$ cat config.mk
export PLATFORM = asap7
export DESIGN_NAME = ipif_request_arbiter
export DESIGN_NICKNAME = d
export VERILOG_FILES = /design/src/rtl/ipif_request_arbiter.sv
export SDC_FILE = /design/constraint.sdc
export NUM_CORES = 1
export LEC_CHECK = 0
export BUFFER_PORTS_ARGS = -buffer_cell BUFx2_ASAP7_75t_R
export CORE_UTILIZATION = 43
export CORNER = BC
export DETAILED_ROUTE_END_ITERATION = 16
export HOLD_SLACK_MARGIN = 15.0
export PLACE_DENSITY = 0.79
export SLEW_MARGIN = 0
export SYNTH_ARGS = -nofsm -noshare
export SYNTH_HDL_FRONTEND = slang
export SYNTH_SLANG_ARGS = --single-unit
$ cat constraint.sdc
# times in ps, capacitances in fF
create_clock -name clk -period 230 [get_ports clk]
set_input_delay 11.5 -clock clk [delete_from_list [all_inputs] [get_ports clk]]
set_output_delay 11.5 -clock clk [all_outputs]
set_load 2 [all_outputs]
$ cat src/rtl/ipif_request_arbiter.sv
// Round-robin arbiter that lets N_REQ internal masters share a single IPIF
// register-bank port. Each granted transaction is one word: decode, one CE
// pulse, wait for the matching ack (or time out), then a one-hot response.
module ipif_request_arbiter #(
    parameter int C_S_AXI_DATA_WIDTH = 32,
    parameter int C_S_AXI_ADDR_WIDTH = 32,
    parameter int N_REG              = 2,
    parameter int N_REQ              = 4,
    parameter int TIMEOUT_CYCLES     = 16
) (
    input  logic                                   clk,
    input  logic                                   reset,
    input  logic [N_REQ-1:0]                       req_valid,
    input  logic [N_REQ-1:0]                       req_wr,
    input  logic [N_REQ*C_S_AXI_ADDR_WIDTH-1:0]    req_addr,
    input  logic [N_REQ*C_S_AXI_DATA_WIDTH-1:0]    req_data,
    output logic [N_REQ-1:0]                       req_ready,
    output logic [N_REQ-1:0]                       rsp_valid,
    output logic [C_S_AXI_DATA_WIDTH-1:0]          rsp_data,
    output logic                                   rsp_err,
    output logic                                   IPIF_bus2ip_resetn,
    output logic [C_S_AXI_ADDR_WIDTH-1:0]          IPIF_bus2ip_addr,
    output logic [C_S_AXI_DATA_WIDTH-1:0]          IPIF_bus2ip_data,
    output logic [N_REG-1:0]                       IPIF_bus2ip_rdce,
    output logic [N_REG-1:0]                       IPIF_bus2ip_wrce,
    input  logic [C_S_AXI_DATA_WIDTH-1:0]          IPIF_ip2bus_data,
    input  logic                                   IPIF_ip2bus_rdack,
    input  logic                                   IPIF_ip2bus_wrack
);

    localparam int unsigned DW    = C_S_AXI_DATA_WIDTH;
    localparam int unsigned AW    = C_S_AXI_ADDR_WIDTH;
    localparam int unsigned PTR_W = (N_REQ > 1) ? $clog2(N_REQ) : 1;
    localparam int unsigned IDX_W = (N_REG > 1) ? $clog2(N_REG) : 1;
    localparam int unsigned CNT_W = $clog2(TIMEOUT_CYCLES + 2) + 1;

    typedef enum logic [1:0] {S_IDLE, S_ISSUE, S_WAIT, S_RESP} state_t;

    state_t             state;
    logic [PTR_W-1:0]   rr_ptr;
    logic [PTR_W-1:0]   lat_gnt;
    logic               lat_wr;
    logic               lat_err;
    logic [IDX_W-1:0]   lat_idx;
    logic [CNT_W-1:0]   wait_cnt;

    logic               gnt_found;
    logic [PTR_W-1:0]   gnt_idx;
    int                 cand;
    logic [AW-1:0]      sel_addr;
    logic [DW-1:0]      sel_data;
    logic [AW-1:0]      sel_word;
    logic               sel_err;
    logic [IDX_W-1:0]   sel_idx;
    logic               ack_match;

    // Round-robin pick starting at rr_ptr, plus address decode of the winner
    always_comb begin
        gnt_found = 1'b0;
        gnt_idx   = '0;
        cand      = 0;
        for (int k = 0; k < N_REQ; k++) begin
            cand = (int'(rr_ptr) + k) % N_REQ;
            if (!gnt_found && req_valid[PTR_W'(cand)]) begin
                gnt_found = 1'b1;
                gnt_idx   = PTR_W'(cand);
            end
        end
        sel_addr  = req_addr[int'(gnt_idx)*AW +: AW];
        sel_data  = req_data[int'(gnt_idx)*DW +: DW];
        sel_word  = sel_addr >> 2;
        sel_err   = (sel_addr[1:0] != 2'b00) || (sel_word >= AW'(N_REG));
        sel_idx   = IDX_W'(sel_word);
        ack_match = lat_wr ? IPIF_ip2bus_wrack : IPIF_ip2bus_rdack;
    end

    // Transaction FSM; every output is a register updated here
    always_ff @(posedge clk) begin
        if (reset) begin
            state              <= S_IDLE;
            rr_ptr             <= '0;
            lat_gnt            <= '0;
            lat_wr             <= 1'b0;
            lat_err            <= 1'b0;
            lat_idx            <= '0;
            wait_cnt           <= '0;
            req_ready          <= '0;
            rsp_valid          <= '0;
            rsp_data           <= '0;
            rsp_err            <= 1'b0;
            IPIF_bus2ip_resetn <= 1'b0;
            IPIF_bus2ip_addr   <= '0;
            IPIF_bus2ip_data   <= '0;
            IPIF_bus2ip_rdce   <= '0;
            IPIF_bus2ip_wrce   <= '0;
        end else begin
            IPIF_bus2ip_resetn <= 1'b1;
            req_ready          <= '0;
            rsp_valid          <= '0;
            IPIF_bus2ip_rdce   <= '0;
            IPIF_bus2ip_wrce   <= '0;
            case (state)
                // RESP also grants, so a request seen during the response cycle starts immediately
                S_IDLE, S_RESP: begin
                    if (gnt_found) begin
                        req_ready[gnt_idx] <= 1'b1;
                        lat_gnt            <= gnt_idx;
                        lat_wr             <= req_wr[gnt_idx];
                        lat_err            <= sel_err;
                        lat_idx            <= sel_idx;
                        IPIF_bus2ip_addr   <= sel_addr;
                        IPIF_bus2ip_data   <= sel_data;
                        rr_ptr             <= PTR_W'((int'(gnt_idx) + 1) % N_REQ);
                        state              <= S_ISSUE;
                    end else begin
                        state <= S_IDLE;
                    end
                end
                S_ISSUE: begin
                    wait_cnt <= '0;
                    if (!lat_err) begin
                        if (lat_wr) IPIF_bus2ip_wrce[lat_idx] <= 1'b1;
                        else        IPIF_bus2ip_rdce[lat_idx] <= 1'b1;
                    end
                    state <= S_WAIT;
                end
                // The CE cycle is wait_cnt 0; give up once TIMEOUT_CYCLES silent cycles follow it
                S_WAIT: begin
                    if (lat_err || ack_match || (wait_cnt == CNT_W'(TIMEOUT_CYCLES + 1))) begin
                        rsp_valid[lat_gnt] <= 1'b1;
                        rsp_err            <= lat_err || !ack_match;
                        rsp_data           <= (!lat_err && ack_match && !lat_wr) ? IPIF_ip2bus_data : '0;
                        state              <= S_RESP;
                    end else begin
                        wait_cnt <= wait_cnt + 1'b1;
                    end
                end
                default: state <= S_IDLE;
            endcase
        end
    end

endmodule
==> results by stage, run 1 <==
Synth:
- The post-synthesis simple-gate area fraction is between 20% and 30%.
- The combined area of all synthesized cells is between 100 and 150 sq um.
- After synthesis the netlist holds a flip-flop and latch count of about 120.
- The register area share after synthesis is approximately 36%.
- The cell count after synthesis came out at approximately 850.
- Summing the areas of all fa, ha and maj instances in the mapped netlist gives 0% of the synthesized area.
- The net count after synthesis is 1,145.
- The area share of the largest cell type after synthesis is between 30% and 40%.
- The largest total area in the synthesized netlist belongs to DFFHQNx1_ASAP7_75t_R.
- The main combinational cell family by area after synthesis is simple AND/OR/NAND/NOR gates.
- In this run, distinct cell masters in the synthesized netlist total 29.
- The average size of a mapped cell is roughly 0.12 sq um.
- The parity-gate share of the synthesized area counting xor and xnor cells is 0.160%.
- By area the synthesized netlist is led by DFFHQNx1_ASAP7_75t_R, AND3x1_ASAP7_75t_R, OA211x2_ASAP7_75t_R, NAND2x1_ASAP7_75t_R, AO222x2_ASAP7_75t_R.
- The fraction of the mapped netlist area in compound gates is a little under a quarter.
- The count of synthesis-stage warnings from yosys is 1.

Timing:
- The clock period minus final worst setup slack is around 280 ps.
- The max-slew violation count is 0.
- The slew at the pin with the worst max-slew slack is 279 ps.
- The final-layout setup total negative slack is -1222 ps.
- The worst slew margin relative to its limit is 12.7%.
- Setup repair after global routing could not meet its margin everywhere.
- Dividing the final minimum period by the clock period gives 120%.
- For the final database, setup skew stands at roughly 4.6 ps.
- In the post-route analysis, the smallest setup slack over all paths is -46.1 ps.
- The number of hold-slack violations in the final timing report is 0.
- The fmax is approximately 3.6 GHz.
- Setup violations remaining at the end of the flow were counted as 66.
- On the final layout, the worst hold slack is between 15 and 20 ps.

Routing:
- The total M4 wirelength after detailed routing is ~650 microns.
- Detailed routing inserted a total of 13,600 vias.
- Using the TritonRoute via totals, the vias-per-cell ratio works out to about 7.0.
- The number of search-and-repair iterations in the first detailed-routing pass is 4.
- The detail route stage leaves a number of antenna-violating nets equal to 0.
- In this run, the number of DRC markers left after iteration 0 of detailed routing was 360.
- The M2 layer wirelength in the final routing is about 1300 microns.
- In the routed design, unresolved DRC markers number 0.
- The total detailed-routing wirelength is 4740 microns.
- The length of routed M3 wiring is 2340 microns.
- Dividing the detail-routed wire length by the instance count gives between 2 and 2.5 microns.

Die:
- The count of pins on the block boundary is slightly above 400.
- The overall die height is between 15 and 20 microns.
- The number of rows created at floorplan is 56.
- The die width is 17.3 microns.
- The core footprint is approximately 230 sq um.
- The die outline area is approximately 300 sq um.
- The starting density of the core is approximately 44%.

Clock network:
- The tree is rooted in a BUFx4_ASAP7_75t_R.
- The tree built by TritonCTS fans out to 124 sinks.
- Clock tree synthesis inserted a total of 17 buffers.
- The number of H-tree levels is 4.
- The TritonCTS clock tree is done.
- The clock-pin slew reported for the worst setup and hold paths after clock tree synthesis is 14 ps.
- At the later pin of the worst-skew pair, clock insertion delay measures roughly 63 ps.
- The clock passes through at most 2 buffers.

Final layout:
- From synthesis to final layout, the design area changed by 82.4%.
- The library cells used most frequently in the layout, excluding fill and tap cells, are BUFx2_ASAP7_75t_R, AND3x1_ASAP7_75t_R, INVx1_ASAP7_75t_R.
- The repair_antennas step left the layout with diodes totalling 0.
- At the end of the flow the core is filled with cells to between 70 and 80%.
- The library cell used most frequently in the layout, excluding fill and tap cells, is BUFx2_ASAP7_75t_R.
- The ratio of cells with drive above 1 in the final layout is around two thirds.
- For this run, the post-layout net count is between 2,000 and 2,500.

Worst setup path:
- The number of buffers and inverters on the critical path is 2.
- Walking the worst path, the cells encountered are BUFx3, NAND2x2, AOI21x1, AO221x2, BUFx4f, AND3x1, OR4x1, OR4x1, OR4x1, OA211x2.
- Counting stages on the worst path, the most repeated cell is OR4x1_ASAP7_75t_R.
- By startpoint and endpoint, the worst setup path is classified as reg -> reg.
- STA classifies the critical path startpoint as a register.
- The maximum single-stage delay on the critical path is ~48 ps.
- The biggest fanout along the worst timing path is 9.
- The cell type of the slowest stage on the worst timing path is DFFHQNx2_ASAP7_75t_R.
- For the worst setup path, the data arrival time is roughly 330 ps.
- The required time of the critical path is between 200 and 300 ps.
- STA classifies the critical path endpoint as a register.
- Grouping stages by cell kind, the critical path spends the most delay in simple AND/OR/NAND/NOR gates.

Global routing:
- Summed over all layers, the global routing overflow is 0.
- The number of global-route vias before repair was 11,300.
- The first global-routing pass estimated just under 6000 microns of wire.
- For this run, the total global-route usage over all layers was measured as 15.2%.
- Entering global routing, the biggest net connects ~110 pins.

Place:
- The post-placement worst setup slack is -49.3 ps.
- The count of buffers added on input and output ports is about 400.
- The congestion estimate from routability-driven global placement came to roughly 0.60.
- The post-detailed-placement half-perimeter wirelength is 2490 microns.

Pwr:
- The highest ir drop seen on vdd is 0.00938 V.
- Power comes to about 5 mW.
- The power density of the placed cells is between 20,000 and 30,000 mW/mm^2.
- The leakage power total is between 100 and 150 nW.

Status:
- The flow ran to the end, but the final reports show violations.
- The checks that failed: setup timing.

Run:
- The tool flagged a number of max-cap violations equal to 0.

Worst hold path:
- The path category of the worst min-delay check is in -> reg.
-- flip-flops by register name (all words and copies together) (netlist names), 2 cells and up --
register and flops:
state 2, lat_gnt 2, IPIF_bus2ip_addr 32, IPIF_bus2ip_data 32, wait_cnt 6, IPIF_bus2ip_wrce 2
rsp_data 32, rsp_valid 4, IPIF_bus2ip_rdce 2, req_ready 4, rr_ptr 2
-- per-stage QoR --
stage          instances  area [sq um]
3_5_place_dp        1335           133
6_report            1942           183
3_3_place_gp        1335           133
4_1_cts             1658           162
5_1_grt             1942           183
2_1_floorplan        845           101
-- metal layers --
metal	global-route usage, %	vias up	part of all wire [%]
M7	0	-	0
M6	0	2	0
M5	6.68	4	9.5
M4	6.88	404	14
M3	30.8	1503	49
M2	30.1	6738	27
M1	-	4962	-
-- synth_stat cells --
cell,count
AO21x1_ASAP7_75t_R,37
AO22x1_ASAP7_75t_R,1
OA211x2_ASAP7_75t_R,70
OR2x2_ASAP7_75t_R,5
OAI21x1_ASAP7_75t_R,3
AO211x2_ASAP7_75t_R,1
AOI21x1_ASAP7_75t_R,6
BUFx6f_ASAP7_75t_R,1
AOI22x1_ASAP7_75t_R,1
NAND2x1_ASAP7_75t_R,76
NOR2x1_ASAP7_75t_R,5
OR4x1_ASAP7_75t_R,42
INVx1_ASAP7_75t_R,125
AOI221x1_ASAP7_75t_R,1
AND4x1_ASAP7_75t_R,5
OR3x1_ASAP7_75t_R,10
DFFHQNx1_ASAP7_75t_R,124
AO222x2_ASAP7_75t_R,34
BUFx3_ASAP7_75t_R,9
OR5x1_ASAP7_75t_R,1
AND2x2_ASAP7_75t_R,45
BUFx2_ASAP7_75t_R,72
BUFx4f_ASAP7_75t_R,2
AO32x1_ASAP7_75t_R,34
AND2x4_ASAP7_75t_R,1
XOR2x2_ASAP7_75t_R,1
AND3x1_ASAP7_75t_R,131
OA21x2_ASAP7_75t_R,1
AO221x1_ASAP7_75t_R,1
-- report_power, final --
part	leakage, nW	internal, mW	switching [mW]
logic	92.5	1.36	1.19
clock network	5.49	0.626	0.409
registers	20.2	1.15	0.144
-- layout make-up --
type                    instances  area, sq um
multi-input cells             515         53.0
clock inverters                10         1.71
fillers                       911         47.2
repair buffers               1034         78.6
flip-flops and latches        124         36.2
well taps                     112         3.27
inverters                     125         5.48
clock buffers                  22         4.78
-- timing repair --
| item | in CTS | in global routing |
|---|---|---|
| setup endpoints to repair | 41 | 63 |
| cloned | 10 | 1 |
| setup buffers | 3 | 2 |
| hold endpoints to repair | 109 | 51 |
| pin swaps | 0 | 1 |
| gates resized for setup | 33 | 5 |
| hold buffers | 278 | 281 |
-- kinds of logic (layout without fill, tap and decap cells) --
group	Yosys count	in the layout
compound gates	190	191
buf+inv	209	1191
xor+xnor	1	1
flops	124	124
simple gates	321	323
-- final timing paths --
path                               end         start  cells after the start  slack (ps)
hold / removal    IPIF_bus2ip_addr[24]  req_addr[24]                      5          17
hold reg to reg           rsp_valid[0]    lat_gnt[0]                      1          36
setup / recovery               lat_err     rr_ptr[1]                     10         -46
setup reg to reg               lat_err     rr_ptr[1]                     10         -46
-- worst min-delay path, stage by stage --
cell and delay, ps:
BUFx2_ASAP7_75t_R 10, AND3x1_ASAP7_75t_R 15, OR4x1_ASAP7_75t_R 13, BUFx2_ASAP7_75t_R 13, OA211x2_ASAP7_75t_R 17
Power figures use the tool's default switching activity.
==> inputs of run 2 (changes only) <==
--- a/config.mk
+++ b/config.mk
@@ -9,8 +9,9 @@
 export CORE_UTILIZATION = 43
 export CORNER = BC
 export DETAILED_ROUTE_END_ITERATION = 16
-export HOLD_SLACK_MARGIN = 15.0
+export HOLD_SLACK_MARGIN = 10.0
 export PLACE_DENSITY = 0.79
+export SETUP_SLACK_MARGIN = 40.0
 export SLEW_MARGIN = 0
 export SYNTH_ARGS = -nofsm -noshare
 export SYNTH_HDL_FRONTEND = slang
==> run 2 against run 1 <==
  * The flow still finishes with violations (setup timing)
  * Maximum frequency fell by 0.52%
  * Combinational power barely moved
  * Clock power rose by 11%
  * Clock skew fell by 0.12 ps
  * Count of clock-buffer cells in the layout rose by 2
  * Die area did not move
  * Critical endpoint unchanged
  * Largest power group unchanged
==> results by stage, run 2 (synthesis results as in run 1) <==
Status:
- The checks that failed: setup timing.
- The run finished, with violations left.

Final layout:
- The net count of the finished layout is between 2,000 and 2,500.
- The number of diodes added for antenna fixing is 0.
- The total non-filler cell area in the finished layout is between 150 and 200 sq um.
- In the layout the commonest cells are BUFx2_ASAP7_75t_R, AND3x1_ASAP7_75t_R, INVx1_ASAP7_75t_R.
- In the final layout, the registers with the most flip-flops are IPIF_bus2ip_addr x32, IPIF_bus2ip_data x32, rsp_data x32.
- For this run, the number of standard cells in the final layout without fillers is ~1,900.
- The number of filler instances in the final layout is 845.
- The area added between synthesis and finish is 80.3%.
- Of the cells placed in the final design, the portion with a size suffix greater than 1 is 66.4%.
- The most common cell after layout, fill and taps aside is BUFx2_ASAP7_75t_R.

Clock network:
- The library cell used as clock root buffer is BUFx4_ASAP7_75t_R.
- CTS saw ~120 sinks.
- The number of H-tree levels is 4.
- Counting along the longest clock path gives a buffer depth of 2.
- The clock-pin slew reported for the worst setup and hold paths after clock tree synthesis is between 10 and 15 ps.
- The number of CTS-inserted buffers is 17.
- The clock reaches the later pin of the worst-skew pair after 62 ps.
- TritonCTS built the clock tree.

Timing:
- The slew at the pin with the worst max-slew slack is between 150 and 200 ps.
- Based on the critical path, the design can be clocked at up to 3.60 GHz.
- The clock period minus final worst setup slack is ~280 ps.
- Setup slack on the critical path of the routed design comes to -47.5 ps.
- The final-layout setup total negative slack is -1019 ps.
- The share of the clock period used by the worst path after layout is 121%.
- The number of hold-slack violations in the final timing report was 0.
- Setup violations remaining at the end of the flow were counted as 38.
- Setup repair after global routing could not meet its margin everywhere.
- The max-slew violation count is 0.
- Headroom to the max-slew limit came out at 49.5%.
- The final clock skew is between 4 and 5 ps.

Worst setup path:
- STA classifies the critical path startpoint as a register.
- The register-to-register setup slack is -48 ps.
- The worst-case reg-to-reg path depth is 9.
- The critical path arrival is 337 ps.
- The path type of the worst setup path is reg -> reg.
- The worst register-to-register path ends at lat_err.
- Of all nets on the critical path, the largest fanout is 9.
- Data on the critical path is required at its endpoint by slightly below 300 ps.
- The endpoint type of the worst setup path is a register.
- The startpoint identified for the worst register-to-register timing path is rr_ptr[1].

Routing:
- The remaining routing DRC violations is 0.
- The detailed router placed about 13,000 vias in this run.
- Dividing the detail-routed wire length by the instance count gives between 2 and 2.5 microns.
- Using the TritonRoute via totals, the vias-per-cell ratio works out to around 7.1.
- For this block, the initial DRC count from the detailed router was 360.
- Wires add up to 4570 microns.
- Once detail routing completed, the nets flagged for antenna violations numbered 0.
- The number of search-and-repair iterations in the first detailed-routing pass is 4.

Pwr:
- Dividing total power by cell area gives a power density of ~27,000 mW/mm^2.
- VDD sags by at most 0.0112 V.
- For this design the static power due to leakage is approximately 120 nW.

Global routing:
- The total track usage is 15.8%.
- The remaining global-route overflow is 0.
- Entering global routing, the biggest net connects roughly 110 pins.
- The number of global-route vias before repair was approximately 12,000.
- The global-route wire length before repair is 5990 microns.

Place:
- The post-detailed-placement half-perimeter wirelength is about 2500 microns.
- The routability congestion estimate is approximately 0.61.
- Buffers placed on the I/O ports in this run total about 410.
- The post-place instance area is approximately 130 sq um.
- Counting tap cells, the placed design contains a total of roughly 1,300 instances.

Worst hold path:
- The path class of the tightest hold or removal check is in -> reg.
- Along the worst hold path, the cell count comes to 5.
- In this run the most critical hold path is launched from req_data[60].
- The hold path endpoint is IPIF_bus2ip_data[28].

Die:
- a little over 400 I/O pins were placed.
- Measured along the x axis, the die boundary spans ~17 microns.
- The core footprint is 230 sq um.
- The number of rows created at floorplan is 56.
- The overall die height is 17.3 microns.
- The die outline area is roughly 300 sq um.
- The initial utilization of the core area, before any placement, comes to 43.6%.

Run:
- The tool flagged a number of max-cap violations equal to 0.
==> run 2: cell types whose count changed in the layout (fill, tap and decap cells not counted), sizes merged <==
cell and change:
INV -3, BUF -64, CKINVDC +1
==> run 2: worst max-delay path by stage <==
stage / from / slack [ps] / depth (start not counted) / endpoint
floorplan: rr_ptr[1] / -33 / 11 / lat_err
global placement: rr_ptr[1] / -49 / 9 / lat_err
detailed placement: rr_ptr[1] / -52 / 9 / lat_err
CTS: rr_ptr[1] / -40 / 10 / lat_err
global route: rr_ptr[1] / -51 / 9 / lat_err
finish: rr_ptr[1] / -48 / 9 / lat_err
==> run 2: worst max-delay path, stage by stage (launching register included) <==
cell,delay [ps]
DFFHQNx2_ASAP7_75t_R,51
AND2x4_ASAP7_75t_R,19
AO21x1_ASAP7_75t_R,20
AO221x2_ASAP7_75t_R,38
BUFx6f_ASAP7_75t_R,21
AND3x1_ASAP7_75t_R,14
OR4x1_ASAP7_75t_R,29
OR4x1_ASAP7_75t_R,29
OR4x1_ASAP7_75t_R,29
OA211x2_ASAP7_75t_R,23
==> run 2: power breakdown <==
group | switching [mW] | total, mW | internal, mW
logic | 1.18 | 2.53 | 1.35
clock network | 0.403 | 1.14 | 0.738
registers | 0.147 | 1.29 | 1.15
total | 1.73 | 4.97 | 3.24
==> run 2: metrics by stage <==
| stage | utilization, % | setup WS, ps | hold slack, ps | power, mW |
|---|---|---|---|---|
| floorplan | - | -33.3 | 13.8 | 2.89 |
| CTS | 71.8 | -39.9 | -12.7 | 4.77 |
| global placement | 57.5 | -48.7 | 25.4 | 3.35 |
| finish | 78.6 | -47.5 | 12.9 | 4.97 |
| global route | 78.6 | -51.3 | 10.3 | 5.07 |
| detailed placement | 57.5 | -51.7 | 25.6 | 3.36 |
==> run 2: layout make-up <==
type                       count  area, sq um  share of cell area (%)
tap                          112         3.27                    1.80
clock buffer                  24         5.70                    3.15
multi-input combinational    515         53.4                    29.5
clock inverter                 8         1.69                   0.934
sequential                   124         36.2                    20.0
inverter                     125         5.50                    3.04
timing repair buffer         968         75.3                    41.6
==> run 2: layer usage <==
layer	up-vias	GRT usage (%)	wire length, microns
M7	-	0.0758	1
M6	2	0.0209	0
M5	2	7.40	400
M4	394	6.09	695
M3	1619	32.1	2210
M2	6480	31.8	1260
M1	4830	-	-
==> run 2: timing repair <==
action                                  in CTS  in global routing
gates resized for setup                     63                 16
cloned                                      18                  1
setup buffers                               12                  9
endpoints found under the setup margin     108                112
hold buffers                               280                194
pin swaps                                   39                 27
hold endpoints to repair                   110                 63
==> inputs of run 3 (changes only) <==
--- a/config.mk
+++ b/config.mk
@@ -5,12 +5,13 @@
 export SDC_FILE = /design/constraint.sdc
 export NUM_CORES = 1
 export LEC_CHECK = 0
+export ABC_CLOCK_PERIOD_IN_PS = 275
 export BUFFER_PORTS_ARGS = -buffer_cell BUFx2_ASAP7_75t_R
-export CORE_UTILIZATION = 43
+export CORE_UTILIZATION = 48
 export CORNER = BC
 export DETAILED_ROUTE_END_ITERATION = 16
 export HOLD_SLACK_MARGIN = 10.0
-export PLACE_DENSITY = 0.79
+export PLACE_DENSITY = 0.83
 export SETUP_SLACK_MARGIN = 40.0
 export SLEW_MARGIN = 0
 export SYNTH_ARGS = -nofsm -noshare
==> constraint.sdc (replaced) <==
# times in ps, capacitances in fF
create_clock -name clk -period 275 [get_ports clk]
set_input_delay 13.75 -clock clk [delete_from_list [all_inputs] [get_ports clk]]
set_output_delay 13.75 -clock clk [all_outputs]
set_load 2 [all_outputs]
==> run 3 against run 2 <==
  * The flow still finishes with violations (setup timing)
  * Maximum frequency increased by 0.84%
  * Count of clock-buffer cells in the layout up 2
  * Combinational power down 21%
  * Via count decreased by 9.7%
  * Clock power down 28%
  * Global-route usage grew 0.36 points
  * Clock skew down 0.70 ps
  * Register-to-register slack gained 47 ps
  * Die area fell by 9.2%
  * Flip-flop and latch count did not move
  * Non-clock buffer count is 166 lower
  * Largest power group unchanged
==> results by stage, run 3 (synthesis results as in run 1) <==
Timing:
- The worst pin sits at a relative slew slack of a little over half.
- Across the routed clock network, the largest skew measured is 3.81 ps.
- The number of hold-slack violations in the final timing report was 0.
- Setup repair after global routing could not meet its margin everywhere.
- In the finished design, the share of the clock period the worst path needs comes to 100%.
- The slack of the critical path is -0.207 ps.
- The fmax is about 3.6 GHz.
- The final setup violation count is 1.
- The slew at the pin with the worst max-slew slack is between 150 and 200 ps.
- The max-slew violation count is 0.
- The smallest clock period supported by the final layout is computed as roughly 280 ps.

Pwr:
- In this run, the combinational gates consume between 50 and 60% of the power.
- For this design the static power due to leakage is around 110 nW.
- In this run the power density over the cells is 23,600 mW/mm^2.
- The switching component of the power is between 1 and 1.5 mW.
- Across the VDD grid, the largest voltage drop is just under 0.008 V.
- The power after layout is 3.89 mW.
- The clock network fraction of design power is between 20% and 30%.
- Sequential cells burn 27.8% of the power.
- The internal power of the cells totals approximately 2.5 mW.
- The switching fraction of total power is 35.1%.

Worst hold path:
- The worst hold path was traced through 4 stages.
- The worst hold path terminates at IPIF_bus2ip_addr[5].
- The path class of the tightest hold or removal check is in -> reg.
- The startpoint identified for the worst hold timing path is req_addr[37].

Worst setup path:
- The biggest fanout along the worst timing path is 36.
- The required time of the critical path is 331 ps.
- In this run the critical register-to-register path is captured at IPIF_bus2ip_data[30].
- The path type of the worst setup path is reg -> reg.
- The worst-case reg-to-reg path depth is 10.
- The worst setup path is launched from a register.
- The signal on the critical path passes through INVx1, AO21x1, AOI221x1, BUFx6f, BUFx6f, BUFx6f, AND2x4, AO21x1, AO222x2, OA211x2.
- On the worst path, the slowest cell contributes a delay of 50 ps.
- The register-to-register setup slack is -0.2 ps.
- The most numerous cell type found on the critical path is BUFx6f_ASAP7_75t_R.
- The worst setup path is captured at a register.
- For this design, the slowest cell found on the critical path is DFFHQNx2_ASAP7_75t_R.
- The critical path arrival is ~330 ps.
- The startpoint identified for the worst register-to-register timing path is rr_ptr[1].

Global routing:
- After global routing the overflow that remains totals 0.
- The maximum number of pins on one net before global-route repair is between 100 and 150.
- The number of global-route vias before repair was 11,100.
- The total track usage is between 15 and 20%.
- The first global-routing pass estimated ~5500 microns of wire.

Routing:
- The wire length per cell after detailed routing is roughly 2.3 microns.
- The violation count after the first detailed-route iteration is roughly 380.
- The post-detailed-route count of antenna-violating nets is 0.
- The detail-routed via count per cell is 7.06.
- For this block, the routed nets add up to between 4000 and 5000 microns of wire.
- Before antenna repair, the detailed router went through 4 iterations.
- The detailed router placed between 10,000 and 15,000 vias in this run.
- The remaining routing DRC violations is 0.

Die:
- The core region is roughly 210 sq um.
- The count of pins on the block boundary is about 400.
- The number of rows created at floorplan is between 50 and 60.
- The floorplan step set the die width to 16.5 microns.
- The overall die height is 16.5 microns.
- Once the floorplan was initialized, standard cells occupied between 40 and 50% of the core.
- The die outline area is between 200 and 300 sq um.

Final layout:
- In the final layout, the registers with the most flip-flops are IPIF_bus2ip_addr x32, IPIF_bus2ip_data x32, rsp_data x32.
- Cells with a size suffix above 1 make up 62.8% of the layout.
- The most common cell after layout, fill and taps aside is BUFx2_ASAP7_75t_R.
- The number of antenna diodes in the final layout is 0.
- The area added between synthesis and finish is 63.8%.
- The number of nets in the layout is around 1,900.
- Leaving out fill and tap cells, the most frequent cells in the layout are BUFx2_ASAP7_75t_R, AND3x1_ASAP7_75t_R, INVx1_ASAP7_75t_R.

Place:
- The routability congestion estimate is just under 0.6.
- The number of port buffers is ~400.
- The post-placement worst setup slack is -5.86 ps.
- The post-detailed-placement half-perimeter wirelength is 2410 microns.

Clock network:
- In this run the deepest clock path goes through 2 buffers.
- The clock network latency to the later pin of the worst-skew pair is between 60 and 70 ps.
- TritonCTS built the clock tree.
- Clock-pin slew was measured on the worst setup and hold paths at around 12 ps.
- The number of CTS-inserted buffers is 17.
- The number of H-tree levels is 4.
- For this design, the sink count on the clock tree is approximately 120.
- The library cell used as clock root buffer is BUFx4_ASAP7_75t_R.

Status:
- The run finished, with violations left.
- The checks that failed: setup timing.

Run:
- Across the run, the number of max-cap violations was 0.
run 3: cell count changes in the layout (fill, tap and decap cells not counted), moves of 2 or more:
cell	previous run	this run
BUFx24_ASAP7_75t_R	4	2
BUFx2_ASAP7_75t_R	883	760
BUFx12f_ASAP7_75t_R	8	0
CKINVDCx5p33_ASAP7_75t_R	4	0
BUFx10_ASAP7_75t_R	19	17
INVx3_ASAP7_75t_R	1	4
BUFx6f_ASAP7_75t_R	28	20
BUFx4f_ASAP7_75t_R	4	6
BUFx3_ASAP7_75t_R	42	18
run 3: stage by stage:
step	setup TNS (ps)	hold slack, ps	cell area [sq um]	util [%]	instances
4_1_cts	0	-9.40	157	76.0	1613
3_5_place_dp	-103	28.3	131	63.4	1306
6_report	-0.207	10.9	164	79.7	1703
3_3_place_gp	-86.1	28.1	131	63.4	1306
2_1_floorplan	0	16.4	101	-	845
5_1_grt	-2.58	10.2	164	79.7	1703
run 3: worst max-delay path: cells and delay by family, from the launching register on:
kind	cells	cell delay [ps]
flip-flops	1	50
AO/OA/AOI/OAI	5	105
buffers and inverters	4	71
AND/OR/NAND/NOR	1	25
run 3: power by group through the flow:
stage	Combinational (mW)	Sequential, mW	Clock [mW]
finish	1.99	1.08	0.816
global route	2.05	1.09	0.837
CTS	1.85	1.08	0.813
detailed placement	1.69	1.10	0
global placement	1.68	1.10	0
floorplan	1.32	1.07	0
run 3: worst max-delay path by stage:
stage / from / to / slack (ps) / depth (start not counted)
after floorplan: rr_ptr[1] / lat_err / 12 / 11
after global placement: rr_ptr[1] / IPIF_bus2ip_data[28] / -5 / 8
after detailed placement: rr_ptr[1] / IPIF_bus2ip_data[21] / -6 / 8
after CTS: rr_ptr[1] / lat_err / 5 / 9
after global routing: rr_ptr[1] / IPIF_bus2ip_data[8] / -2 / 10
final: rr_ptr[1] / IPIF_bus2ip_data[30] / -0.2 / 10
run 3: routing by layer:
metal | global-route usage [%] | wire [microns] | vias up
M3 | 31.9 | 1880 | 1284
M1 | - | - | 4495
M2 | 33.1 | 1170 | 5914
M4 | 6.43 | 603 | 331
M5 | 8.15 | 345 | 4
M6 | 0 | 1 | 0
M7 | 0 | 0 | -
run 3: layout make-up:
class                   count  area (sq um)
clock buffers              26          5.00
clock inverters             6         0.525
fillers                   845          41.9
inverters                 125          5.48
multi-input cells         514          53.1
flip-flops and latches    124          36.2
well taps                 106          3.09
repair buffers            802          61.1
run 3: timing repair:
item                                   in CTS  in global routing
setup endpoints to repair                  39                 93
cloned                                      5                  4
setup buffers                               0                  6
hold buffers                              270                 80
pin swaps                                   1                  8
endpoints found under the hold margin     104                 34
resized for setup                          12                 21
